--- src/rtl/rbcp_iic_pkg.sv ---
// Shared types and constants for the RBCP-to-IIC bridge.
package rbcp_iic_pkg;

  typedef enum logic [2:0] {
    IDLE,
    WAIT_INIT,
    REQ,
    XFER,
    ACK
  } state_t;

  // Read data returned to RBCP when an access fails
  localparam logic [7:0] RD_FAIL = 8'hFF;

  // Field positions inside RBCP_ADDR
  localparam int DAD_MSB = 14;
  localparam int DAD_LSB = 8;
  localparam int ADR_MSB = 7;
  localparam int ADR_LSB = 0;

endpackage

--- src/rtl/rbcp_iic_timeout.sv ---
// Per-access watchdog: clearable up-counter with a single-cycle expire flag.
module rbcp_iic_timeout #(
  parameter logic [23:0] TIMEOUT = 24'd2_000_000
) (
  input  logic i_clk,
  input  logic i_rst_n,
  input  logic i_clr,
  input  logic i_en,
  output logic o_expire
);

  logic [23:0] r_cnt;

  // Expire on the cycle the count would reach TIMEOUT, so the caller's
  // next-state decision lands exactly TIMEOUT cycles after the count started.
  assign o_expire = i_en && (r_cnt == TIMEOUT - 24'd1);

  // Count while enabled; hold at the limit instead of wrapping
  always_ff @(posedge i_clk or negedge i_rst_n) begin
    if (!i_rst_n)                r_cnt <= '0;
    else if (i_clr)              r_cnt <= '0;
    else if (i_en && !o_expire)  r_cnt <= r_cnt + 24'd1;
  end

endmodule

--- src/rtl/rbcp_iic_bridge.sv ---
// Maps one RBCP address window onto a single-byte IIC ch0 request; every
// access is serialised, held off during IIC init, and bounded by a timeout.
module rbcp_iic_bridge
  import rbcp_iic_pkg::*;
#(
  parameter logic [15:0] WIN_BASE = 16'h1000,
  parameter logic [23:0] TIMEOUT  = 24'd2_000_000
) (
  input  logic        CLK,
  input  logic        SYS_RSTn,
  input  logic [31:0] RBCP_ADDR,
  input  logic [7:0]  RBCP_WD,
  input  logic        RBCP_WE,
  input  logic        RBCP_RE,
  output logic        RBCP_ACK,
  output logic [7:0]  RBCP_RD,
  input  logic        IIC_INIT_IN,
  output logic        IIC_REQ_OUT,
  output logic [7:0]  IIC_NUM_OUT,
  output logic [6:0]  IIC_DAD_OUT,
  output logic [7:0]  IIC_ADR_OUT,
  output logic        IIC_RNW_OUT,
  output logic [7:0]  IIC_WDT_OUT,
  input  logic        IIC_RAK_IN,
  input  logic        IIC_WAE_IN,
  input  logic        IIC_BSY_IN,
  input  logic [7:0]  IIC_RDT_IN,
  input  logic        IIC_RVL_IN,
  input  logic        IIC_ERR_IN,
  output logic        BUSY_OUT,
  output logic [7:0]  ERR_CNT_OUT
);

  state_t      r_state, w_next;
  logic        w_hit, w_fail, w_exp, w_tmr_clr, w_tmr_en;
  logic        r_done;
  logic [7:0]  r_rd;
  logic        r_req, r_ack, r_busy, r_rnw;
  logic [7:0]  r_rd_out, r_err_cnt, r_adr, r_wdt;
  logic [6:0]  r_dad;

  assign w_hit     = (RBCP_WE | RBCP_RE) && (RBCP_ADDR[31:16] == WIN_BASE) && !RBCP_ADDR[15];
  assign w_tmr_clr = (r_state == IDLE);
  assign w_tmr_en  = (r_state == WAIT_INIT) || (r_state == REQ) || (r_state == XFER);

  rbcp_iic_timeout #(.TIMEOUT(TIMEOUT)) u_tmo (
    .i_clk    (CLK),
    .i_rst_n  (SYS_RSTn),
    .i_clr    (w_tmr_clr),
    .i_en     (w_tmr_en),
    .o_expire (w_exp)
  );

  // State register
  always_ff @(posedge CLK or negedge SYS_RSTn) begin
    if (!SYS_RSTn) r_state <= IDLE;
    else           r_state <= w_next;
  end

  // Next state; any error or timeout short-circuits to ACK with FAIL status
  always_comb begin
    w_next = r_state;
    w_fail = 1'b0;
    case (r_state)
      IDLE:      if (w_hit) w_next = IIC_INIT_IN ? WAIT_INIT : REQ;
      WAIT_INIT: if (w_exp) w_fail = 1'b1;
                 else if (!IIC_INIT_IN) w_next = REQ;
      REQ:       if (IIC_ERR_IN || w_exp) w_fail = 1'b1;
                 else if (IIC_RAK_IN) w_next = XFER;
      XFER:      if (IIC_ERR_IN || w_exp) w_fail = 1'b1;
                 else if (r_done && !IIC_BSY_IN) w_next = ACK;
      ACK:       w_next = IDLE;
      default:   w_next = IDLE;
    endcase
    if (w_fail) w_next = ACK;
  end

  // Latch the request fields on a hit; they stay stable for the whole access
  always_ff @(posedge CLK or negedge SYS_RSTn) begin
    if (!SYS_RSTn) begin
      r_dad <= '0;
      r_adr <= '0;
      r_wdt <= '0;
      r_rnw <= 1'b0;
    end else if (r_state == IDLE && w_hit) begin
      r_dad <= RBCP_ADDR[DAD_MSB:DAD_LSB];
      r_adr <= RBCP_ADDR[ADR_MSB:ADR_LSB];
      r_wdt <= RBCP_WD;
      r_rnw <= ~RBCP_WE;
    end
  end

  // Transfer completion flag and read data capture
  always_ff @(posedge CLK or negedge SYS_RSTn) begin
    if (!SYS_RSTn) begin
      r_done <= 1'b0;
      r_rd   <= '0;
    end else if (w_fail) begin
      r_rd   <= RD_FAIL;
    end else if (r_state == IDLE && w_hit) begin
      r_done <= 1'b0;
      r_rd   <= '0;
    end else if (r_state == XFER) begin
      if (!r_rnw && IIC_WAE_IN) r_done <= 1'b1;
      if (r_rnw && IIC_RVL_IN) begin
        r_rd   <= IIC_RDT_IN;
        r_done <= 1'b1;
      end
    end
  end

  // Registered outputs decoded from the next state
  always_ff @(posedge CLK or negedge SYS_RSTn) begin
    if (!SYS_RSTn) begin
      r_req    <= 1'b0;
      r_ack    <= 1'b0;
      r_busy   <= 1'b0;
      r_rd_out <= '0;
    end else begin
      r_req    <= (w_next == REQ);
      r_ack    <= (w_next == ACK);
      r_busy   <= (w_next != IDLE);
      r_rd_out <= (w_next != ACK) ? 8'h00 :
                  w_fail          ? RD_FAIL :
                  r_rnw           ? r_rd : 8'h00;
    end
  end

  // Saturating failed-access counter
  always_ff @(posedge CLK or negedge SYS_RSTn) begin
    if (!SYS_RSTn)                          r_err_cnt <= '0;
    else if (w_fail && r_err_cnt != 8'hFF)  r_err_cnt <= r_err_cnt + 8'd1;
  end

  assign RBCP_ACK    = r_ack;
  assign RBCP_RD     = r_rd_out;
  assign IIC_REQ_OUT = r_req;
  assign IIC_NUM_OUT = 8'h00;
  assign IIC_DAD_OUT = r_dad;
  assign IIC_ADR_OUT = r_adr;
  assign IIC_RNW_OUT = r_rnw;
  assign IIC_WDT_OUT = r_wdt;
  assign BUSY_OUT    = r_busy;
  assign ERR_CNT_OUT = r_err_cnt;

endmodule
--- config.mk ---
export PLATFORM = ihp-sg13g2
export DESIGN_NAME = rbcp_iic_bridge
export DESIGN_NICKNAME = d
export VERILOG_FILES = /design/src/rtl/rbcp_iic_pkg.sv /design/src/rtl/rbcp_iic_timeout.sv /design/src/rtl/rbcp_iic_bridge.sv
export SDC_FILE = /design/constraint.sdc
export NUM_CORES = 1
export LEC_CHECK = 0
export BUFFER_PORTS_ARGS = -buffer_cell sg13g2_buf_2
export CAP_MARGIN = 10
export CELL_PAD_IN_SITES_DETAIL_PLACEMENT = 0
export CELL_PAD_IN_SITES_GLOBAL_PLACEMENT = 2
export CORE_ASPECT_RATIO = 1.4
export CORE_MARGIN = 35
export CORE_UTILIZATION = 35
export CTS_CLUSTER_DIAMETER = 80
export DETAILED_ROUTE_END_ITERATION = 10
export GPL_TIMING_DRIVEN = 0
export PLACE_DENSITY = 0.78
export SKIP_CTS_REPAIR_TIMING = 1
export SLEW_MARGIN = 15
export SYNTH_ARGS = -nofsm -noshare
export SYNTH_HDL_FRONTEND = slang
export SYNTH_SLANG_ARGS = --single-unit
export TNS_END_PERCENT = 1
--- constraint.sdc ---
create_clock -name CLK -period 1.7 [get_ports CLK]
set_input_delay 0.34 -clock CLK [delete_from_list [all_inputs] [get_ports CLK]]
set_output_delay 0.34 -clock CLK [all_outputs]
set_load 0.1 [all_outputs]
After elaboration in Yosys (flattened, before gate mapping)
Index checks and enable logic that the tools add are counted.
{"block": "totals", "latch_bits": 0, "input_bits": 58, "elab_cells": 79, "n_memories": 0, "out_inout_bits": 51, "romBits": 0, "regBits": 79, "ramBits": 0}
{"block": "op_classes", "mul": 0, "n_shift": 0, "add_sub_neg": 2, "n_reduce_logical": 26, "muxes": 26, "bitwise": 3, "order_cmp": 0, "div_mod_pow": 0, "eq_ne": 9}
{"operator": "$mux W8", "count": 7}
{"operator": "$mux W24", "count": 2}
{"operator": "$add A24 B1 Y24 const B", "count": 1}
{"operator": "$eq A24 B21 Y1 const B", "count": 1}
{"operator": "$mux W3", "count": 8}
{"operator": "$eq A16 B13 Y1 const B", "count": 1}
{"operator": "$pmux W3 S4", "count": 1}
{"operator": "$reduce_bool A3 Y1", "count": 4}
{"operator": "$eq A3 B2 Y1 const B", "count": 3}
{"operator": "$logic_and A1 B1 Y1", "count": 9}
{"operator": "$add A8 B1 Y8 const B", "count": 1}
{"operator": "$ne A8 B8 Y1 const B", "count": 1}
{"operator": "$mux W1", "count": 6}
{"operator": "$logic_not A1 Y1", "count": 4}
{"operator": "$reduce_bool A2 Y1", "count": 2}
{"operator": "$eq A3 B1 Y1 const B", "count": 1}
{"operator": "$eq A3 B3 Y1 const B", "count": 1}
{"operator": "$logic_not A3 Y1", "count": 1}
{"operator": "$logic_or A1 B1 Y1", "count": 3}
{"operator": "$ne A3 B3 Y1 const B", "count": 1}
{"operator": "$reduce_and A3 Y1", "count": 1}
{"operator": "$mux W2", "count": 1}
{"operator": "$not A1 Y1", "count": 2}
{"operator": "$pmux W1 S2", "count": 1}
{"operator": "3 further kinds", "count": 3}

Logic depth before layout (Yosys ltp)
{"block": "depth", "ltp_word": 10, "mapped_depth": 9, "depth_no_buf": 6}

Cells and area by module
Synthesis repeated with hierarchy kept, for this count alone.
{"block": "hier_totals", "hier_cells": 348, "area_unflattened_um2": 6949.1}
{"module": "rbcp_iic_bridge", "cells_each": 194, "seq_area_each_um2": 2645.4, "area_per_inst_um2": 4434.4, "instances": 1}
{"module": "rbcp_iic_timeout", "cells_each": 154, "seq_area_each_um2": 1175.7, "area_per_inst_um2": 2514.8, "instances": 1}

Worst setup path before layout
Ideal clock, no wire load.
{"block": "synth_path", "kind": "register to register", "startpoint": "reg RBCP_ACK (netlist name)", "endpoint": "reg r_err_cnt[6] (netlist: ERR_CNT_OUT[6])", "setup_time_ns": 0.126, "period_less_slack_ns": 1.742, "stages_incl_launch_ff": 9, "n_path_buf": 2, "t_required_ns": 1.574, "arrival_time_ns": 1.616, "slack_ns": -0.042, "path_cell_list": "dfrbpq_1 buf_4 nor4_2 nand4_1 nor4_2 o21ai_1 buf_2 a21oi_1 mux2_1"}
{"element": "end signal: assignment", "line_no": "rbcp_iic_bridge.sv:132", "rtl": "else if (w_fail && r_err_cnt != 8'hFF) r_err_cnt <= r_err_cnt + 8'd1;"}
{"element": "end: declaration", "line_no": "rbcp_iic_bridge.sv:39", "rtl": "logic [7:0] r_rd_out, r_err_cnt, r_adr, r_wdt;"}

Worst setup path in the final report
{"block": "layout_path", "startpoint": "reg r_state[0]", "endpoint": "reg r_rd_out[5] (netlist: RBCP_RD[5])"}
{"block": "layout_between", "elab_chain_cells": 10, "elab_cells_between_ends": 24, "cone_classes": "eq/ne (4); mux (14); reduce/logical (6)"}
{"element": "start: declaration", "line_no": "rbcp_iic_bridge.sv:34", "rtl": "state_t r_state, w_next;"}
{"element": "start signal: assignment", "line_no": "rbcp_iic_bridge.sv:57", "rtl": "else r_state <= w_next;"}
{"element": "$eq A3 B1 Y1 / $eq A3 B2 Y1 (equally long branches)", "line_no": "rbcp_iic_bridge.sv:44, rbcp_iic_bridge.sv:64"}
{"element": "$logic_or A1 B1 Y1 (2 in a row)", "line_no": "rbcp_iic_bridge.sv:44", "rtl": "assign w_tmr_en = (r_state == WAIT_INIT) || (r_state == REQ) || (r_state == XFER);"}
{"element": "$logic_and A1 B1 Y1", "line_no": "rbcp_iic_timeout.sv:16", "rtl": "assign o_expire = i_en && (r_cnt == TIMEOUT - 24'd1);"}
{"element": "$logic_or A1 B1 Y1", "line_no": "rbcp_iic_bridge.sv:68, rbcp_iic_bridge.sv:70"}
{"element": "$mux W3 (tied with other cells)", "line_no": "rbcp_iic_bridge.sv:70", "rtl": "XFER: if (IIC_ERR_IN || w_exp) w_fail = 1'b1;"}
{"element": "$pmux W3 S4 / $pmux W1 S2 (equally long branches)", "line_no": "rbcp_iic_bridge.sv:64", "rtl": "case (r_state)"}
{"element": "$mux W3", "line_no": "rbcp_iic_bridge.sv:75", "rtl": "if (w_fail) w_next = ACK;"}
{"element": "$ne A3 B3 Y1", "line_no": "rbcp_iic_bridge.sv:123", "rtl": "r_rd_out <= (w_next != ACK) ? 8'h00 :"}
{"element": "$mux W8 *", "line_no": "rbcp_iic_bridge.sv:123"}
{"element": "end signal: assignment", "line_no": "rbcp_iic_bridge.sv:123"}
{"element": "end: declaration", "line_no": "rbcp_iic_bridge.sv:39"}
Mark *: on every way between the ends. The rest lies on a longest branch, timed or not.
A chain may end at the register's enable or synchronous reset.

==> impl_metrics.py <==
metrics = {
    "run_status": {
        "status": "complete, but fails checks",
        "violations": "fanout limit",
    },
    "clock_tree": {
        "clk_latency_ps": 290,
        "root_buffer": "buf_8",
        "cts.clk_slew.worst_paths_ps": 30,
        "cts_tree": "built",
        "cts_buffer_depth": 2,
        "htreeDepth": 4,
        "cts_buffers": 17,
        "clkSinkCount": 78,
    },
    "finish": {
        "fin_util_pct": 47.9,
        "diodes": 0,
        "nets": 574,
        "drive_gt1_share_pct": 26.3,
        "syn_to_final_growth_pct": 31.6,
        "fillCellCount": 1116,
        "post-route-cell-area_mm2": 0.00894,
    },
    "worst_setup_path": {
        "cp-endpoint": "RBCP_RD[5]",
        "cp_max_fo": 8,
        "slowest_delay_ps": 200,
        "rr_endpoint": "RBCP_RD[5]",
        "critPathRequiredTime_ps": 1870,
        "crit_path_start": "r_state[0]",
        "crit_cells": 12,
        "reg2reg_slack_ps": 120,
        "crit_chain": "buf_2 > buf_4 > or2_1 > nand4_1 > nor4_2 > buf_2 > o21ai_1 > buf_2 > buf_8 > a21oi_2 > buf_8 > a21o_1",
        "reg2reg_depth": 12,
        "critPathLaunchType": "register",
        "critPathTopFamily": "buffers and inverters",
        "reg2reg_from": "r_state[0]",
        "critPathArrivalTime_ps": 1760,
        "slowest_stage": "nand4_1",
        "critPathBufInv": 6,
        "path_class": "reg2reg",
        "cp_common_cell": "buf_2",
        "end_kind": "register",
    },
    "detailed_routing": {
        "wl_metal4_um": 392,
        "wl_metal2_um": 9810,
        "wire_per_inst_um": 31.4,
        "drc": 0,
        "routed_wl_um": 16600,
        "wl_metal3_um": 6340,
        "ant_nets": 0,
        "via_per_inst": 5.72,
        "vias": 3024,
        "drt_iter0_drc": 127,
        "first_pass_iters": 4,
    },
    "global_route": {
        "antenna_found_initial": 0,
        "grt_max_degree": 17,
        "first_global_vias": 3206,
        "grt_overflow": 0,
        "grt_pass1_wl_um": 24100,
        "grt_util_all_layers_pct": 5.05,
    },
    "synth": {
        "yosys_warnings": 1,
        "syn-cell-area_mm2": 0.00680,
        "synth.distinct_cells": 31,
        "ys_seq_area_share_pct": 56.2,
        "avgSynthCellArea_um2": 19.1,
        "synth_seq_cells": 78,
        "synthCells": 356,
        "synth_ff_type": "dfrbpq_1",
    },
    "min_path": {
        "min_from": "RBCP_WE",
        "min-delay-path-class": "in2reg",
    },
    "timing": {
        "setup_viol": 0,
        "period_minus_slack_ps": 1580,
        "finalMaxSlewViolations": 0,
        "fin_tns_setup_ps": 0,
        "rsz0062_at_grt": "true",
        "slew_headroom_pct": 87.4,
        "max_freq_mhz": 632,
        "drv_fanout": 1,
        "worstMarginPinSlew_ps": 317,
        "hold_viol": 0,
        "fin_crit_sh_pct": 93.1,
        "skew_ps": 4.66,
    },
    "power_and_ir_drop": {
        "p_comb_share_pct": 16.9,
        "power_w": 0.00578,
        "p_sw_share_pct": 23.6,
        "p_leak_nw": 660,
        "irDropWorstVdd_v": 0.00847,
        "p_per_area_mw_per_mm2": 646,
        "p_switching_w": 0.00136,
        "p_int_w": 0.00441,
        "pwr-share-clk_pct": 36.5,
        "power_frac_seq_pct": 46.5,
    },
    "place": {
        "place_hpwl_um": 13400,
        "port_buffers": 100,
        "gp_congestion": 0.535,
        "placed_area_mm2": 0.00796,
    },
    "floorplanning": {
        "rows": 42,
        "initial_core_util_pct": 36.4,
        "dieWidth_um": 188,
        "ios": 109,
        "die_h_um": 235,
        "coreArea_mm2": 0.0187,
        "tap_cells": 0,
        "die_area_mm2": 0.0441,
    },
    "run": {
        "drv_cap": 0,
    },
}
## worst reg2reg max path, stage delays in order, from the launching register on
cell,delay [ps]
dfrbpq_1,170
buf_2,70
buf_4,110
or2_1,100
nand4_1,200
nor4_2,120
buf_2,140
o21ai_1,70
buf_2,100
buf_8,90
a21oi_2,120
buf_8,120
a21o_1,70
## sequential cells by signal, indices dropped and copies added (netlist names)
register	cells
IIC_ADR_OUT	8
ERR_CNT_OUT	8
IIC_WDT_OUT	8
IIC_RNW_OUT	1
r_done	1
IIC_REQ_OUT	1
r_state	2
BUSY_OUT	1
IIC_DAD_OUT	7
RBCP_ACK	1
RBCP_RD	8
u_tmo.r_cnt	24
r_rd	8
## layout by cell type, fill, tap and decap left out, types with 6 or more instances in the layout
cell,count
inv_1,13
xor2_1,18
nand2_1,10
o21ai_1,15
buf_16,16
a21oi_1,18
dfrbpq_1,77
buf_1,58
nand3_1,12
nand4_1,15
and2_1,8
tielo,8
nor2_1,35
a21o_1,11
xnor2_1,8
buf_2,109
mux2_1,28
nor4_1,14
nor2b_1,12
and3_1,6
## how the worst min path moves through the flow
stage                  end  slack, ps  depth (start not counted)
2_1_floorplan       r_done        260                          2
3_3_place_gp        r_done        280                          2
3_5_place_dp        r_done        280                          2
4_1_cts        IIC_RNW_OUT        170                          2
5_1_grt        IIC_RNW_OUT        170                          2
6_report       IIC_RNW_OUT        200                          2
## through the flow
stage	worst slack (ps)	hold WS, ps	cells
final	117	196	529
after global routing	-1.39	169	529
after CTS	-502	173	523
after detailed placement	-489	279	491
after global placement	-49.6	276	463
after floorplan	90.3	260	363
## cells in the mapped netlist (5+ instances only)
cell type	n	area, um2
nor2_1	35	254
nor3_1	5	45.4
buf_1	22	160
dfrbpq_1	78	3820
o21ai_1	15	136
nand4_1	15	163
mux2_1	28	508
a21o_1	11	140
and4_1	5	72.6
nor2b_1	12	109
xor2_1	18	261
nand2_1	10	72.6
xnor2_1	8	116
nor4_1	15	163
nand3_1	12	109
inv_1	11	59.9
and2_1	8	72.6
a21oi_1	18	163
and3_1	6	76.2
## area by class of cell
class	instances	area, um2	share of cell area, %
clock buffer	30	844	9.43
clock inverter	2	10.9	0.122
tie	8	58.1	0.649
buffer	26	205	2.29
sequential	78	3820	42.7
multi-input combinational	239	2710	30.2
inverter	11	59.9	0.669
timing repair buffer	135	1240	13.9
## cells by family (layout without fill, tap and decap cells)
group                     count (synthesis)  after routing  synth area share (%)
muxes                                    28             28                  7.47
AOI/OAI and AO/OA                        46             46                  6.89
xor gates and xnor gates                 26             26                  5.55
DFF                                      78             78                  56.2
other                                     1              8                 0.107
buffers and inverters                    38            204                  4.06
and+or+nand+nor                         139            139                  19.7
## power by group through the flow
| stage | combinational [W] | sequential (W) | clock (W) |
|---|---|---|---|
| final | 0.000979 | 0.00269 | 0.00211 |
| after global routing | 0.00105 | 0.00270 | 0.00222 |
| after CTS | 0.000970 | 0.00269 | 0.00215 |
| after detailed placement | 0.000968 | 0.00271 | 0 |
| after global placement | 0.000932 | 0.00271 | 0 |
| after floorplan | 0.000353 | 0.00303 | 0 |
## routing by layer
layer | share of wire [%] | track usage, % | vias up
Metal4 | 2.4 | 0 | 5
Metal1 | - | - | 1632
Metal3 | 38 | 7.16 | 51
Metal2 | 59 | 13.8 | 1336
Metal5 | 0.33 | 0 | -
Power figures use the tool's default switching activity.
